`config.mk`:
```
export PLATFORM = asap7
export DESIGN_NAME = framebuf_scanout_ctrl_flat
export DESIGN_NICKNAME = d
export VERILOG_FILES = /design/src/rtl/framebuf_pkg.sv /design/src/rtl/framebuf_scanout_ctrl_if.sv /design/src/rtl/framebuf_skid_buf.sv /design/src/rtl/framebuf_scanout_ctrl.sv /design/src/flat_wrapper.sv
export SDC_FILE = /design/constraint.sdc
export NUM_CORES = 1
export LEC_CHECK = 0
export BUFFER_PORTS_ARGS = -buffer_cell BUFx2_ASAP7_75t_R
export CAP_MARGIN = 20
export CORE_MARGIN = 1
export CORE_UTILIZATION = 40
export CORNER = WC
export DETAILED_ROUTE_END_ITERATION = 10
export RECOVER_POWER = 25
export SLEW_MARGIN = 20
export SYNTH_ARGS = -nofsm -noshare
export SYNTH_HDL_FRONTEND = slang
export SYNTH_SLANG_ARGS = --single-unit
export TNS_END_PERCENT = 5
```
`constraint.sdc`:
```
# times in ps, capacitances in fF
create_clock -name clk -period 440 [get_ports clk]
set_clock_uncertainty 20 [all_clocks]
set_input_delay 0 -clock clk [delete_from_list [all_inputs] [get_ports clk]]
set_output_delay 0 -clock clk [all_outputs]
set_load 5 [all_outputs]
```
`src/rtl/framebuf_pkg.sv`:
```
// rtl/framebuf_pkg.sv - shared constants and state type for the frame-buffer scan-out block
package framebuf_pkg;

    localparam int FB_ADDR_W          = 13;
    localparam int FB_DATA_W          = 16;
    localparam int FB_WORDS_PER_SLICE = 32;
    localparam int FB_NUM_SLICES      = 128;
    localparam int SLICE_W            = $clog2(FB_NUM_SLICES);
    localparam int WORD_W             = $clog2(FB_WORDS_PER_SLICE);

    typedef enum logic [1:0] {
        IDLE,
        STREAM,
        DRAIN
    } fb_state_e;

endpackage

```
`src/rtl/framebuf_scanout_ctrl_if.sv`:
```
// rtl/framebuf_scanout_ctrl_if.sv - pixel stream from the scan-out controller to the LED shifter
interface framebuf_scanout_ctrl_if
    import framebuf_pkg::*;
#(
    parameter int DATA_W = FB_DATA_W
);
    logic [DATA_W-1:0] pix_data;
    logic              pix_valid;
    logic              pix_ready;
    logic              pix_last;

    modport master (output pix_data, output pix_valid, output pix_last, input pix_ready);
    modport slave  (input pix_data, input pix_valid, input pix_last, output pix_ready);
endinterface

```
`src/rtl/framebuf_skid_buf.sv`:
```
// rtl/framebuf_skid_buf.sv - two-entry FIFO holding {last, data} between RAM read and pixel stream
module framebuf_skid_buf #(
    parameter int W = 17
) (
    input  logic         clk,
    input  logic         reset,
    input  logic         push_valid,
    input  logic [W-1:0] push_data,
    output logic         pop_valid,
    output logic [W-1:0] pop_data,
    input  logic         pop_ready,
    output logic [1:0]   count
);
    logic [W-1:0] mem_q [2];
    logic         wr_ptr_q;
    logic         rd_ptr_q;
    logic [1:0]   count_q;
    logic         do_push;
    logic         do_pop;

    assign do_pop  = (count_q != 2'd0) && pop_ready;
    // A push into a full buffer is only legal when the head leaves in the same cycle.
    assign do_push = push_valid && ((count_q != 2'd2) || do_pop);

    always_ff @(posedge clk) begin
        if (reset) begin
            wr_ptr_q <= 1'b0;
            rd_ptr_q <= 1'b0;
            count_q  <= 2'd0;
        end else begin
            if (do_push) wr_ptr_q <= ~wr_ptr_q;
            if (do_pop)  rd_ptr_q <= ~rd_ptr_q;
            count_q <= count_q + {1'b0, do_push} - {1'b0, do_pop};
        end
    end

    always_ff @(posedge clk) begin
        if (do_push) mem_q[wr_ptr_q] <= push_data;
    end

    assign pop_valid = (count_q != 2'd0);
    assign pop_data  = mem_q[rd_ptr_q];
    assign count     = count_q;

endmodule

```
`src/rtl/framebuf_scanout_ctrl.sv`:
```
// rtl/framebuf_scanout_ctrl.sv - streams one front-bank slice per slice_tick, swaps banks at index
module framebuf_scanout_ctrl
    import framebuf_pkg::*;
#(
    parameter int ADDR_W          = FB_ADDR_W,
    parameter int DATA_W          = FB_DATA_W,
    parameter int WORDS_PER_SLICE = FB_WORDS_PER_SLICE,
    parameter int NUM_SLICES      = FB_NUM_SLICES
) (
    input  logic                    clk,
    input  logic                    reset,
    input  logic                    index_pulse,
    input  logic                    slice_tick,
    input  logic                    swap_req,
    output logic                    swap_ack,
    output logic                    front_bank,
    output logic                    overrun,
    input  logic                    overrun_clr,
    output logic                    busy,
    output logic [ADDR_W-1:0]       mem_address,
    output logic                    mem_chipselect,
    output logic                    mem_clken,
    output logic                    mem_write,
    input  logic [DATA_W-1:0]       mem_readdata,
    framebuf_scanout_ctrl_if.master pix
);
    localparam int SW = $clog2(NUM_SLICES);
    localparam int WW = $clog2(WORDS_PER_SLICE);

    if (WORDS_PER_SLICE * NUM_SLICES != (1 << (ADDR_W - 1))) begin : g_geom_check
        $error("framebuf_scanout_ctrl: WORDS_PER_SLICE*NUM_SLICES must equal 2**(ADDR_W-1)");
    end

    fb_state_e       state_q, state_d;
    logic            front_bank_q, front_bank_d;
    logic            swap_ack_q, swap_ack_d;
    logic            overrun_q, overrun_d;
    logic            index_pend_q, index_pend_d;
    logic            inflight_q, inflight_d;
    logic            inflight_last_q, inflight_last_d;
    logic [SW-1:0]   slice_idx_q, slice_idx_d;
    logic [WW-1:0]   word_idx_q, word_idx_d;

    logic [1:0]      occ;
    logic            pop;
    logic            issue;
    logic            head_last;
    logic [DATA_W-1:0] head_data;

    framebuf_skid_buf #(.W(DATA_W + 1)) u_skid (
        .clk        (clk),
        .reset      (reset),
        .push_valid (inflight_q),
        .push_data  ({inflight_last_q, mem_readdata}),
        .pop_valid  (pix.pix_valid),
        .pop_data   ({head_last, head_data}),
        .pop_ready  (pix.pix_ready),
        .count      (occ)
    );

    assign pop = pix.pix_valid && pix.pix_ready;
    // Counting this cycle's pop lets a full-rate stream keep one word buffered and one in flight.
    assign issue = (state_q == STREAM) &&
                   (({1'b0, occ} + {2'b0, inflight_q} - {2'b0, pop}) < 3'd2);

    always_comb begin
        state_d         = state_q;
        front_bank_d    = front_bank_q;
        swap_ack_d      = 1'b0;
        overrun_d       = overrun_clr ? 1'b0 : overrun_q;
        index_pend_d    = index_pend_q;
        slice_idx_d     = slice_idx_q;
        word_idx_d      = word_idx_q;
        inflight_d      = issue;
        inflight_last_d = issue && (word_idx_q == WW'(WORDS_PER_SLICE - 1));

        if (state_q != IDLE) begin
            if (index_pulse) index_pend_d = 1'b1;
            if (slice_tick)  overrun_d    = 1'b1;
        end

        case (state_q)
            IDLE: begin
                if (index_pend_q || index_pulse) begin
                    slice_idx_d  = '0;
                    index_pend_d = 1'b0;
                    if (swap_req) begin
                        front_bank_d = ~front_bank_q;
                        swap_ack_d   = 1'b1;
                    end
                end
                if (slice_tick) begin
                    state_d    = STREAM;
                    word_idx_d = '0;
                end
            end
            STREAM: begin
                if (issue) begin
                    word_idx_d = word_idx_q + 1'b1;
                    if (word_idx_q == WW'(WORDS_PER_SLICE - 1)) state_d = DRAIN;
                end
            end
            DRAIN: begin
                if (pop && head_last) begin
                    slice_idx_d = slice_idx_q + 1'b1;
                    state_d     = IDLE;
                end
            end
            default: state_d = IDLE;
        endcase
    end

    always_ff @(posedge clk) begin
        if (reset) begin
            state_q         <= IDLE;
            front_bank_q    <= 1'b0;
            swap_ack_q      <= 1'b0;
            overrun_q       <= 1'b0;
            index_pend_q    <= 1'b0;
            inflight_q      <= 1'b0;
            inflight_last_q <= 1'b0;
            slice_idx_q     <= '0;
            word_idx_q      <= '0;
        end else begin
            state_q         <= state_d;
            front_bank_q    <= front_bank_d;
            swap_ack_q      <= swap_ack_d;
            overrun_q       <= overrun_d;
            index_pend_q    <= index_pend_d;
            inflight_q      <= inflight_d;
            inflight_last_q <= inflight_last_d;
            slice_idx_q     <= slice_idx_d;
            word_idx_q      <= word_idx_d;
        end
    end

    assign mem_address    = {front_bank_q, slice_idx_q, word_idx_q};
    assign mem_chipselect = issue;
    assign mem_clken      = 1'b1;
    assign mem_write      = 1'b0;
    assign swap_ack       = swap_ack_q;
    assign front_bank     = front_bank_q;
    assign overrun        = overrun_q;
    assign busy           = (state_q != IDLE);
    assign pix.pix_data   = head_data;
    assign pix.pix_last   = pix.pix_valid && head_last;

endmodule

```
`src/flat_wrapper.sv`:
```
// flat-port wrapper written by rule: the top's interface ports become plain ports
module framebuf_scanout_ctrl_flat import framebuf_pkg::*;
#(
    parameter int ADDR_W          = FB_ADDR_W,
    parameter int DATA_W          = FB_DATA_W,
    parameter int WORDS_PER_SLICE = FB_WORDS_PER_SLICE,
    parameter int NUM_SLICES      = FB_NUM_SLICES
)
  (clk, reset, index_pulse, slice_tick, swap_req, swap_ack, front_bank, overrun, overrun_clr, busy, mem_address, mem_chipselect, mem_clken, mem_write, mem_readdata, pix_pix_data, pix_pix_valid, pix_pix_last, pix_pix_ready);
  framebuf_scanout_ctrl_if #(.DATA_W(DATA_W)) pix_i ();
  input  logic clk;
  input  logic reset;
  input  logic index_pulse;
  input  logic slice_tick;
  input  logic swap_req;
  output logic swap_ack;
  output logic front_bank;
  output logic overrun;
  input  logic overrun_clr;
  output logic busy;
  output logic [ADDR_W-1:0] mem_address;
  output logic mem_chipselect;
  output logic mem_clken;
  output logic mem_write;
  input  logic [DATA_W-1:0] mem_readdata;
  output wire logic [$bits(pix_i.pix_data)-1:0] pix_pix_data;
  output wire logic [$bits(pix_i.pix_valid)-1:0] pix_pix_valid;
  output wire logic [$bits(pix_i.pix_last)-1:0] pix_pix_last;
  input wire logic [$bits(pix_i.pix_ready)-1:0] pix_pix_ready;
  assign pix_pix_data = pix_i.pix_data;
  assign pix_pix_valid = pix_i.pix_valid;
  assign pix_pix_last = pix_i.pix_last;
  assign pix_i.pix_ready = pix_pix_ready;
  framebuf_scanout_ctrl #(.ADDR_W(ADDR_W), .DATA_W(DATA_W), .WORDS_PER_SLICE(WORDS_PER_SLICE), .NUM_SLICES(NUM_SLICES)) u_core (.clk(clk), .reset(reset), .index_pulse(index_pulse), .slice_tick(slice_tick), .swap_req(swap_req), .swap_ack(swap_ack), .front_bank(front_bank), .overrun(overrun), .overrun_clr(overrun_clr), .busy(busy), .mem_address(mem_address), .mem_chipselect(mem_chipselect), .mem_clken(mem_clken), .mem_write(mem_write), .mem_readdata(mem_readdata), .pix(pix_i));
endmodule
```
==> impl_results.md, run 1 <==
* Vias at 3135
* Peak Freq at 2350 MHz
* Hold Path Depth at 6
* Crit path required time at 493 ps
* Vias/cell at 5.68
* Synth area leaders: DFFHQNx1, AOI21x1, OA21x2
* Number of top-level pins at 61
* DP Worst Slack at 37.2 ps
* Die area at 144 um^2
* Slowest CP cell: DFFHQNx1
* Clock buffer count from CTS at 9
* Final critical-path share of the clock period at 96.6%
* First-pass GRT wire length at 1.33 mm
* CP max stage delay at 95 ps
* Die Width at 12 um
* R2r startpoint: u_core.u_skid.count[1]
* Reg2reg path depth at 8
* Share of the synthesized area in the top cell type at 43.0%
* Routed length on M2 at 325 um
* Largest net degree at the start of global routing at 25
* First DRT Iteration DRCs at 49
* Final ANT Viol Nets at 0
* Worst R2R Setup Slack at 15 ps
* Grt total ovfl at 0
* RSZ-0062 raised after global routing: false
* Placeable core region at 96.6 um^2
* Leading area contributor after synthesis: DFFHQNx1
* CTS H-tree depth at 3
* Worst hold endpoint: u_core.word_idx_q[3]
* Clk root buf: BUFx2
* Number of synthesized register bits at 59
* Hold crit path type: input port to register
* Arr. time, crit path at 478 ps
* Final setup margin at 15.1 ps
* Routed len/inst at 1.42 um
* Post-DP HPWL at 496 um
* Mapped Nets at 335
* Crit Path Class: register to register
* Hold Vio Cnt, Final at 0
* Prevailing post-synth register cell: DFFHQNx1
* Diode count at 0
* Crit path time final at 425 ps
* Synthesized area per cell at 0.128 um^2
* Worst slew pin tran at 139 ps
* Clock transition at path regs at 50 ps
* Cell Rows at 36
* DRC at 0
* Most numerous cell in the Yosys netlist: DFFHQNx1
* Worst flop-to-flop path endpoint: u_core.u_skid.mem_q[0][1]
* Post-DP Area at 45.0 um^2
* Synthesized cell area at 40.0 um^2
* Max-slew violation count at 0
* Finished Cell Area at 55.7 um^2
* Final nets at 498
* Routed length on M3 at 370 um
* Drt pass-1 iters at 4
* Global Route Usage Sum at 6.93%
* Leakage at 691 nW
* Sink Count at 59
* Share of layout cells above drive strength 1 at 54.4%
* Max-Cap Viols at 0
* M4 WL at 52 um
* Status: finished clean
* Peak VDD IR at 3.45 mV
* Most frequent cells after synthesis: DFFHQNx1, INVx1, AO21x1, OA21x2, NAND2x1
* Critical path endpoint category: register
* Longest Clk Path Bufs at 2
* Vias in the first global route at 3115
* Async SR Flop Fraction at 0%
* Synth cell types at 29
* Port-buffer cells at 58
* Gate Count Post-Synth at 312
* CTS tree: built
* CP Launch Type: register
* Critical Path Fanout Max at 24
* Drt total wl at 784 um
* Layout fillers at 547
* Crit path cell chain: BUFx3 > INVx1 > AO31x2 > NOR2x1 > BUFx3 > NOR2x1 > AO21x1 > BUFx2
* Initial core utilization at 41.4%
* Pwr dens at 7750 nW/um^2
* Die extent in y at 12 um
* Min-delay src: reset
* Worst slew margin at 56.7%
* Layout overhead on the synthesized area at 39.1%
* GPL Wtd Cong at 0.508
* Sequential share of the synthesized area at 43.0%
* Setup-failing EPs final at 0
* Setup TNS at 0 ps
* Worst-skew pair later-pin latency at 93 ps
* Yosys Warn Count at 1
==> worst max path at each step <==
stage               cells after the start                          to              startpoint
floorplan                               6       u_core.slice_idx_q[3]       u_core.state_q[0]
global placement                        6       u_core.slice_idx_q[2]                register
CTS                                     5              mem_chipselect  u_core.u_skid.count[0]
global route                            4            pix_pix_data[14]                register
finish                                  8   u_core.u_skid.mem_q[0][1]  u_core.u_skid.count[1]
detailed placement                      6  u_core.u_skid.mem_q[1][12]  u_core.u_skid.count[1]
==> per-layer routing <==
layer	share of wire (%)	vias up	track usage [%]
M7	0	-	0
M6	0	0	0
M5	4.6	0	3.25
M4	6.6	32	2.50
M3	47	122	13.6
M2	41	1629	14.7
M1	-	1352	-
==> registers in the layout, summed over array words and instances (netlist names), named ones only <==
name                    cells
u_core.u_skid.wr_ptr_q      1
u_core.swap_ack             1
u_core.u_skid.count         2
u_core.inflight_last_q      1
u_core.front_bank           1
u_core.state_q              2
u_core.overrun              1
u_core.index_pend_q         1
u_core.slice_idx_q          7
u_core.u_skid.mem_q        34
u_core.word_idx_q           5
u_core.inflight_q           1
u_core.u_skid.rd_ptr_q      1
==> stage by stage <==
stage	hold slack (ps)	util, %	instances	total power [mW]
detailed placement	17.1	46.6	427	0.280
global route	2.02	57.6	552	0.445
finish	1.61	57.6	552	0.431
CTS	-5.34	57.5	550	0.433
floorplan	-17.1	-	312	0.262
global placement	16.3	46.6	427	0.280
==> power breakdown <==
| part | switching [mW] | total, mW | internal [mW] |
|---|---|---|---|
| clock network | 0.0496 | 0.138 | 0.0887 |
| registers | 0.0163 | 0.176 | 0.160 |
| logic | 0.0530 | 0.117 | 0.0636 |
| total | 0.119 | 0.431 | 0.312 |
==> area by class of cell <==
class / count / area [um^2] / share of cell area (%)
timing repair buffer: 176 / 12.9 / 23.1
multi-input combinational: 196 / 19.4 / 34.8
tap: 72 / 2.10 / 3.77
clock buffer: 15 / 2.49 / 4.48
inverter: 31 / 1.43 / 2.57
tie: 2 / 0.0875 / 0.157
clock inverter: 1 / 0.102 / 0.183
sequential: 59 / 17.2 / 30.9
==> cells by family after synthesis <==
logic type	count (synthesis)	synth area share (%)
xor gates and xnor gates	2	0.802
buffers and inverters	55	8.53
AOI/OAI and AO/OA	92	24.7
and+or+nand+nor	102	22.8
DFF	59	43.0
other	2	0.219
==> critical path, delay by kind of cell, from the launching register on <==
family | cells | cell delay, ps
compound gates | 2 | 75
buf+inv | 4 | 160
flops | 1 | 95
simple gates | 2 | 47
==> cell usage in the layout, fill, tap and decap left out, types with 2 or more instances in the layout <==
master / count
BUFx2: 182
DFFHQNx1: 58
INVx1: 29
AO21x1: 27
OA21x2: 26
NAND2x1: 24
AOI21x1: 24
AND2x2: 23
NOR2x1: 21
AND3x1: 10
OR3x1: 9
OA211x2: 6
OAI21x1: 5
AND4x1: 4
OR4x1: 4
OR2x2: 3
BUFx24: 3
BUFx3: 3
AO221x2: 2
OR5x1: 2
BUFx10: 2
==> repair_timing <==
action,4_1_cts,5_1_grt
setup buffers,4,1
resized for setup,2,0
pin swaps,1,1
endpoints found under the hold margin,52,3
endpoints found under the setup margin,1,1
gates cloned,0,0
hold buffers,103,1
No activity file was read; power rests on OpenSTA's default activity.
==> run 2, diff against run 1 <==
CORE_UTILIZATION = 50   (was 40)
PLACE_DENSITY = 0.74   (was default)
==> run 2 against run 1 <==
  * Sequential share of layout area up 0.61 points
  * Total power down 9.3%
  * Worst setup slack worse by 0.92 ps
  * Critical path depth unchanged
  * Die area down 17%
  * Highest routed layer unchanged
  * Maximum frequency down 0.22%
  * Flip-flop and latch count unchanged
  * Global-route usage up 1.5 points
  * First-iteration DRC count up 14%
  * Wire length up 0.51%
  * Non-clock buffer count unchanged
==> impl_results.md, run 2 (same netlist as run 1, synthesis figures left out) <==
* Vias in the first global route at 3189 (+2.4%)
* Worst slew margin at 56.2% (-0.48 points)
* Slowest CP cell: DFFHQNx1
* CP Launch Type: register
* CTS H-tree depth at 3 (unchanged)
* First-pass GRT wire length at 1.35 mm (+1.7%)
* Status: finished clean
* Commonest non-fill, non-tap cell in the layout: BUFx2
* Crit Path Class: register to register
* Number of top-level pins at 61 (unchanged)
* RSZ-0062 raised after global routing: false
* Final nets at 498 (unchanged)
* Cell Rows at 32 (-11%)
* Routed len/inst at 1.45 um (+2.0%)
* Post-route insts no fill at 544 (-1.4%)
* First DRT Iteration DRCs at 56 (+14%)
* Arr. time, crit path at 481 ps (+3 ps)
* Clk network pwr share at 24.9% (-7.2 points)
* Pwr dens at 7170 nW/um^2 (-7.5%)
* Final critical-path share of the clock period at 96.8% (+0.21 points)
* Most frequent cells in the layout: BUFx2, DFFHQNx1, INVx1
* Drt total wl at 788 um (+0.51%)
* Clock transition at path regs at 48 ps (-2 ps)
* Final ANT Viol Nets at 0 (unchanged)
* Worst-skew pair later-pin latency at 93 ps (about the same)
* Reg2reg path depth at 8 (unchanged)
* Max FFs per register at 34 (unchanged)
* Net Switching at 0.116 mW (-2.2%)
* Setup TNS at 0 ps (unchanged)
* Clk root buf: BUFx2
* Crit path cell chain: BUFx2 > INVx1 > AO31x2 > OR2x2 > BUFx3 > NAND2x1 > OA21x2 > BUFx2
* Max-slew violation count at 0 (unchanged)
* Layout fillers at 404 (-26%)
* Final core occ at 70.9% (+13 points)
* Drt pass-1 iters at 4 (unchanged)
* Grt total ovfl at 0 (unchanged)
* Die extent in y at 10.9 um (-8.8%)
* Hold Vio Cnt, Final at 0 (unchanged)
* Crit path required time at 495 ps (+2 ps)
* Crit path time final at 426 ps (+0.919 ps)
* Longest Clk Path Bufs at 2 (unchanged)
* Placed Cells at 418 (-2.1%)
* Hold Path Depth at 5 (-1)
* GPL Wtd Cong at 0.529 (+4.1%)
* Critical Path Fanout Max at 19 (-21%)
* Largest reg by FF count: u_core.u_skid.mem_q
* CP max stage delay at 94 ps (-2 ps)
* Vias/cell at 5.90 (+3.9%)
* Max-Cap Viols at 0 (unchanged)
* Worst path depth at 8 (unchanged)
* Clock buffer count from CTS at 9 (unchanged)
* Largest net degree at the start of global routing at 21 (-16%)
* Register share of total power at 45.0% (+4.2 points)
* Placeable core region at 77.0 um^2 (-20%)
* Comb power frac at 30.1% (+3.0 points)
* Share of layout cells above drive strength 1 at 54.4% (unchanged)
* Sink Count at 59 (unchanged)
* Critical path endpoint category: register
* Post-DP HPWL at 484 um (-2.4%)
* Crit path buffers/inverters at 4 (unchanged)
* Power Total at 0.391 mW (-9.3%)
* Internal power at 0.274 mW (-12%)
* DRC at 0 (unchanged)
* Hold crit path type: input port to register
* Diode count at 0 (unchanged)
* Die area at 120 um^2 (-17%)
* Layout overhead on the synthesized area at 36.4%
* Global Route Usage Sum at 8.45% (+1.5 points)
* CP dominant cell by count: BUFx2
* Setup-failing EPs final at 0 (unchanged)
* Leakage at 669 nW (-3.2%)
* Die Width at 10.9 um (-8.8%)
* Vias at 3211 (+2.4%)
* Worst slew pin tran at 140 ps (+1.53 ps)
* CTS tree: built
* Regs by FF count: u_core.u_skid.mem_q x34, u_core.slice_idx_q x7, u_core.word_idx_q x5
* Hold slack at 6.77 ps (+5.16 ps)
* Initial core utilization at 52.0% (+11 points)
* Switch share at 29.7% (+2.2 points)
* Peak VDD IR at 2.32 mV (-33%)
* Crit-path leading delay family: buffers and inverters
* Port-buffer cells at 58 (unchanged)
* Peak Freq at 2350 MHz (-0.22%)
run 2: cell types whose count changed in the layout (fill, tap and decap cells not counted):
cell / previous run / this run
INVx3: 1 / 3
BUFx24: 3 / 1
BUFx4f: 1 / 2
BUFx2: 182 / 183
INVx5: 1 / 0
BUFx10: 2 / 1
run 2: routing by layer:
metal	GRT usage [%]	wire length, um	up-vias	share of wire [%]
M6	0	0	0	0
M3	17.4	399	144	51
M7	0	0	-	0
M1	-	-	1352	-
M2	18.0	304	1674	39
M4	2.63	53	41	6.7
M5	3.11	31	0	3.9
run 2: timing repair:
item                                    4_1_cts  5_1_grt
pin swaps                                     1        1
endpoints found under the setup margin        1        1
resized for setup                             2        0
hold buffers                                102        2
hold endpoints to repair                     54        3
setup buffers                                 4        2
run 2: final timing paths:
| path | to | slack, ps | start |
|---|---|---|---|
| worst max-delay path | u_core.u_skid.mem_q[1][1] | 14 | u_core.u_skid.count[1] |
| worst max register to register | u_core.u_skid.mem_q[1][1] | 14 | u_core.u_skid.count[1] |
| worst min-delay path | u_core.word_idx_q[2] | 7 | slice_tick |
| worst min register to register | u_core.u_skid.mem_q[0][16] | 50 | u_core.inflight_last_q |
run 2: worst reg2reg max path: stages, from the launching register on:
cell	delay, ps
DFFHQNx1	94
BUFx2	47
INVx1	29
AO31x2	39
OR2x2	39
BUFx3	55
NAND2x1	28
OA21x2	34
BUFx2	25
run 2: cell type report:
class                   instances  area, um^2  area share, %
clock inverters                 2       0.146          0.267
multi-input cells             196        19.4           35.5
clock buffers                  14        1.60           2.94
tie cells                       2      0.0875          0.160
well taps                      64        1.87           3.42
repair buffers                176        12.9           23.6
flip-flops and latches         59        17.2           31.5
inverters                      31        1.43           2.62
run 2: power groups by stage:
stage / logic, mW / clock network, mW / registers (mW)
6_report: 0.118 / 0.0974 / 0.176
3_5_place_dp: 0.0979 / 0 / 0.182
5_1_grt: 0.123 / 0.102 / 0.178
4_1_cts: 0.117 / 0.0975 / 0.176
2_1_floorplan: 0.0826 / 0 / 0.180
3_3_place_gp: 0.0971 / 0 / 0.182
run 2: through the flow:
stage	worst slack, ps	instance area [um^2]
final	14.1	54.6
after global routing	1.21	54.6
after CTS	10.7	54.3
after detailed placement	42.8	44.7
after global placement	47.9	44.7
after floorplan	26.3	40.0
==> run 3, diff against run 2 <==
RECOVER_POWER = 50   (was 25)
==> run 3 against run 2 <==
  * Die area is the same
  * Sequential share of layout area is essentially flat
  * Non-clock buffer count is the same
  * Via count is the same
  * Largest power group unchanged
  * Flip-flop and latch count is the same
  * Worst setup slack is essentially flat
  * Cell count is the same
  * Critical endpoint unchanged
  * Wire length is the same
  * Combinational power is essentially flat
  * Final area is essentially flat
==> impl_results.md, run 3 (same netlist as run 1, synthesis figures left out) <==
* Status: finished clean
* Die Width at 10.9 um (unchanged)
* Layout fillers at 405 (+0.25%)
* M4 WL at 53 um (unchanged)
* CP Launch Type: register
* Setup-failing EPs final at 0 (unchanged)
* Most frequent cells in the layout: BUFx2, DFFHQNx1, INVx1
* Sink Count at 59 (unchanged)
* Worst R2R Setup Slack at 14 ps (about the same)
* Slowest CP cell: DFFHQNx1
* Drt total wl at 788 um (unchanged)
* Vias in the first global route at 3189 (unchanged)
* Worst slew margin at 56.2% (unchanged)
* Pwr dens at 7170 nW/um^2 (about the same)
* Share of layout cells above drive strength 1 at 54.2% (-0.21 points)
* Largest reg by FF count: u_core.u_skid.mem_q
* Final nets at 498 (unchanged)
* Initial core utilization at 52.0% (unchanged)
* Final ANT Viol Nets at 0 (unchanged)
* CP max stage delay at 94 ps (about the same)
* Final critical-path share of the clock period at 96.8% (about the same)
* Placeable core region at 77.0 um^2 (unchanged)
* Net Switching at 0.116 mW (unchanged)
* Max FFs per register at 34 (unchanged)
* Post-DP HPWL at 484 um (unchanged)
* Largest net degree at the start of global routing at 21 (unchanged)
* Number of top-level pins at 61 (unchanged)
* Peak Freq at 2350 MHz (about the same)
* Routed len/inst at 1.45 um (unchanged)
* Commonest non-fill, non-tap cell in the layout: BUFx2
* Peak VDD IR at 2.32 mV (about the same)
* Switch share at 29.7% (about the same)
* Longest Clk Path Bufs at 2 (unchanged)
* Internal power at 0.274 mW (about the same)
* Power Total at 0.391 mW (about the same)
* Worst-skew pair later-pin latency at 93 ps (about the same)
* Max-slew violation count at 0 (unchanged)
* CTS tree: built
* Crit path time final at 426 ps (+0.0128 ps)
* First DRT Iteration DRCs at 56 (unchanged)
* Critical Path Fanout Max at 19 (unchanged)
* Crit path buffers/inverters at 4 (unchanged)
* CP dominant cell by count: BUFx2
* Regs by FF count: u_core.u_skid.mem_q x34, u_core.slice_idx_q x7, u_core.word_idx_q x5
* Layout overhead on the synthesized area at 36.4% (about the same)
* Clock buffer count from CTS at 9 (unchanged)
* RSZ-0062 raised after global routing: false
* GPL Wtd Cong at 0.529 (unchanged)
* Critical path endpoint category: register
* Routed length on M2 at 304 um (unchanged)
* Clk network pwr share at 24.9% (about the same)
* Setup TNS at 0 ps (unchanged)
* Crit path from: u_core.u_skid.count[1]
* Port-buffer cells at 58 (unchanged)
* First-pass GRT wire length at 1.35 mm (unchanged)
* Crit Path Class: register to register
* Comb power frac at 30.1% (about the same)
* Die extent in y at 10.9 um (unchanged)
* Clk root buf: BUFx2
* Register share of total power at 45.0% (about the same)
* Hold crit path type: input port to register
* Clock transition at path regs at 48 ps (about the same)
* Hold Vio Cnt, Final at 0 (unchanged)
* Diode count at 0 (unchanged)
* Leakage at 669 nW (about the same)
* Drt pass-1 iters at 4 (unchanged)
* Crit path required time at 495 ps (about the same)
* Cell Rows at 32 (unchanged)
* Routed length on M3 at 399 um (unchanged)
* Global Route Usage Sum at 8.45% (unchanged)
* Crit path cell chain: BUFx2 > INVx1 > AO31x2 > OR2x2 > BUFx3 > NAND2x1 > OA21x2 > BUFx2
* CTS H-tree depth at 3 (unchanged)
* DRC at 0 (unchanged)
* Crit-path leading delay family: buffers and inverters
* Arr. time, crit path at 481 ps (about the same)
* Vias/cell at 5.90 (unchanged)
* Highest metal used: M5
* Worst slew pin tran at 140 ps (unchanged)
* Die area at 120 um^2 (unchanged)
* Min-delay src: slice_tick
* Vias at 3211 (unchanged)
* Max-Cap Viols at 0 (unchanged)
* Grt total ovfl at 0 (unchanged)
* R2r startpoint: u_core.u_skid.count[1]
==> run 3: changes by cell type in the layout (fill, tap and decap cells not counted) <==
| cell | change |
|---|---|
| AO221x2 | -1 |
| AO221x1 | +1 |
==> run 3: cell type report <==
class | instances | area [um^2] | share of cell area, %
Multi-Input combinational cell | 196 | 19.3 | 35.5
Clock inverter | 2 | 0.146 | 0.267
Inverter | 31 | 1.43 | 2.62
Clock buffer | 14 | 1.60 | 2.94
Tie cell | 2 | 0.0875 | 0.160
Tap cell | 64 | 1.87 | 3.42
Timing Repair Buffer | 176 | 12.9 | 23.6
Sequential cell | 59 | 17.2 | 31.6
==> run 3: final timing paths <==
kind / endpoint / depth (start not counted)
hold / removal: u_core.word_idx_q[2] / 5
setup reg to reg: u_core.u_skid.mem_q[1][1] / 8
hold reg to reg: u_core.u_skid.mem_q[0][16] / 1
setup / recovery: u_core.u_skid.mem_q[1][1] / 8
==> run 3: tightest hold or removal path, stage by stage <==
cell,delay (ps)
BUFx2,19
BUFx2,25
AND3x1,41
NOR2x1,16
AO221x2,45
==> run 3: power by group through the flow <==
| stage | Clock (mW) | Sequential [mW] | Combinational (mW) |
|---|---|---|---|
| floorplan | 0 | 0.180 | 0.0826 |
| global placement | 0 | 0.182 | 0.0971 |
| detailed placement | 0 | 0.182 | 0.0979 |
| CTS | 0.0975 | 0.176 | 0.117 |
| global route | 0.102 | 0.178 | 0.123 |
| finish | 0.0974 | 0.176 | 0.118 |
==> run 3: through the flow <==
stage / hold slack (ps) / instance area, um^2 / util [%] / worst slack, ps / cells
2_1_floorplan: -17.1 / 40.0 / - / 26.3 / 312
3_3_place_gp: 15.6 / 44.7 / 58.1 / 47.9 / 418
3_5_place_dp: 17.5 / 44.7 / 58.1 / 42.8 / 418
4_1_cts: -2.55 / 54.3 / 70.5 / 10.7 / 540
5_1_grt: 0.496 / 54.6 / 70.9 / 1.20 / 544
6_report: 6.77 / 54.6 / 70.9 / 14.1 / 544
==> run 3: metal layers <==
layer | track usage (%) | vias up
M2 | 18.0 | 1674
M7 | 0 | -
M3 | 17.4 | 144
M5 | 3.11 | 0
M1 | - | 1352
M6 | 0 | 0
M4 | 2.63 | 41
==> run 3: timing repair <==
action / 4_1_cts / 5_1_grt
hold buffers: 102 / 2
pin swaps: 1 / 1
setup buffers: 4 / 2
setup endpoints to repair: 1 / 1
hold endpoints to repair: 54 / 3
gates resized for setup: 2 / 0
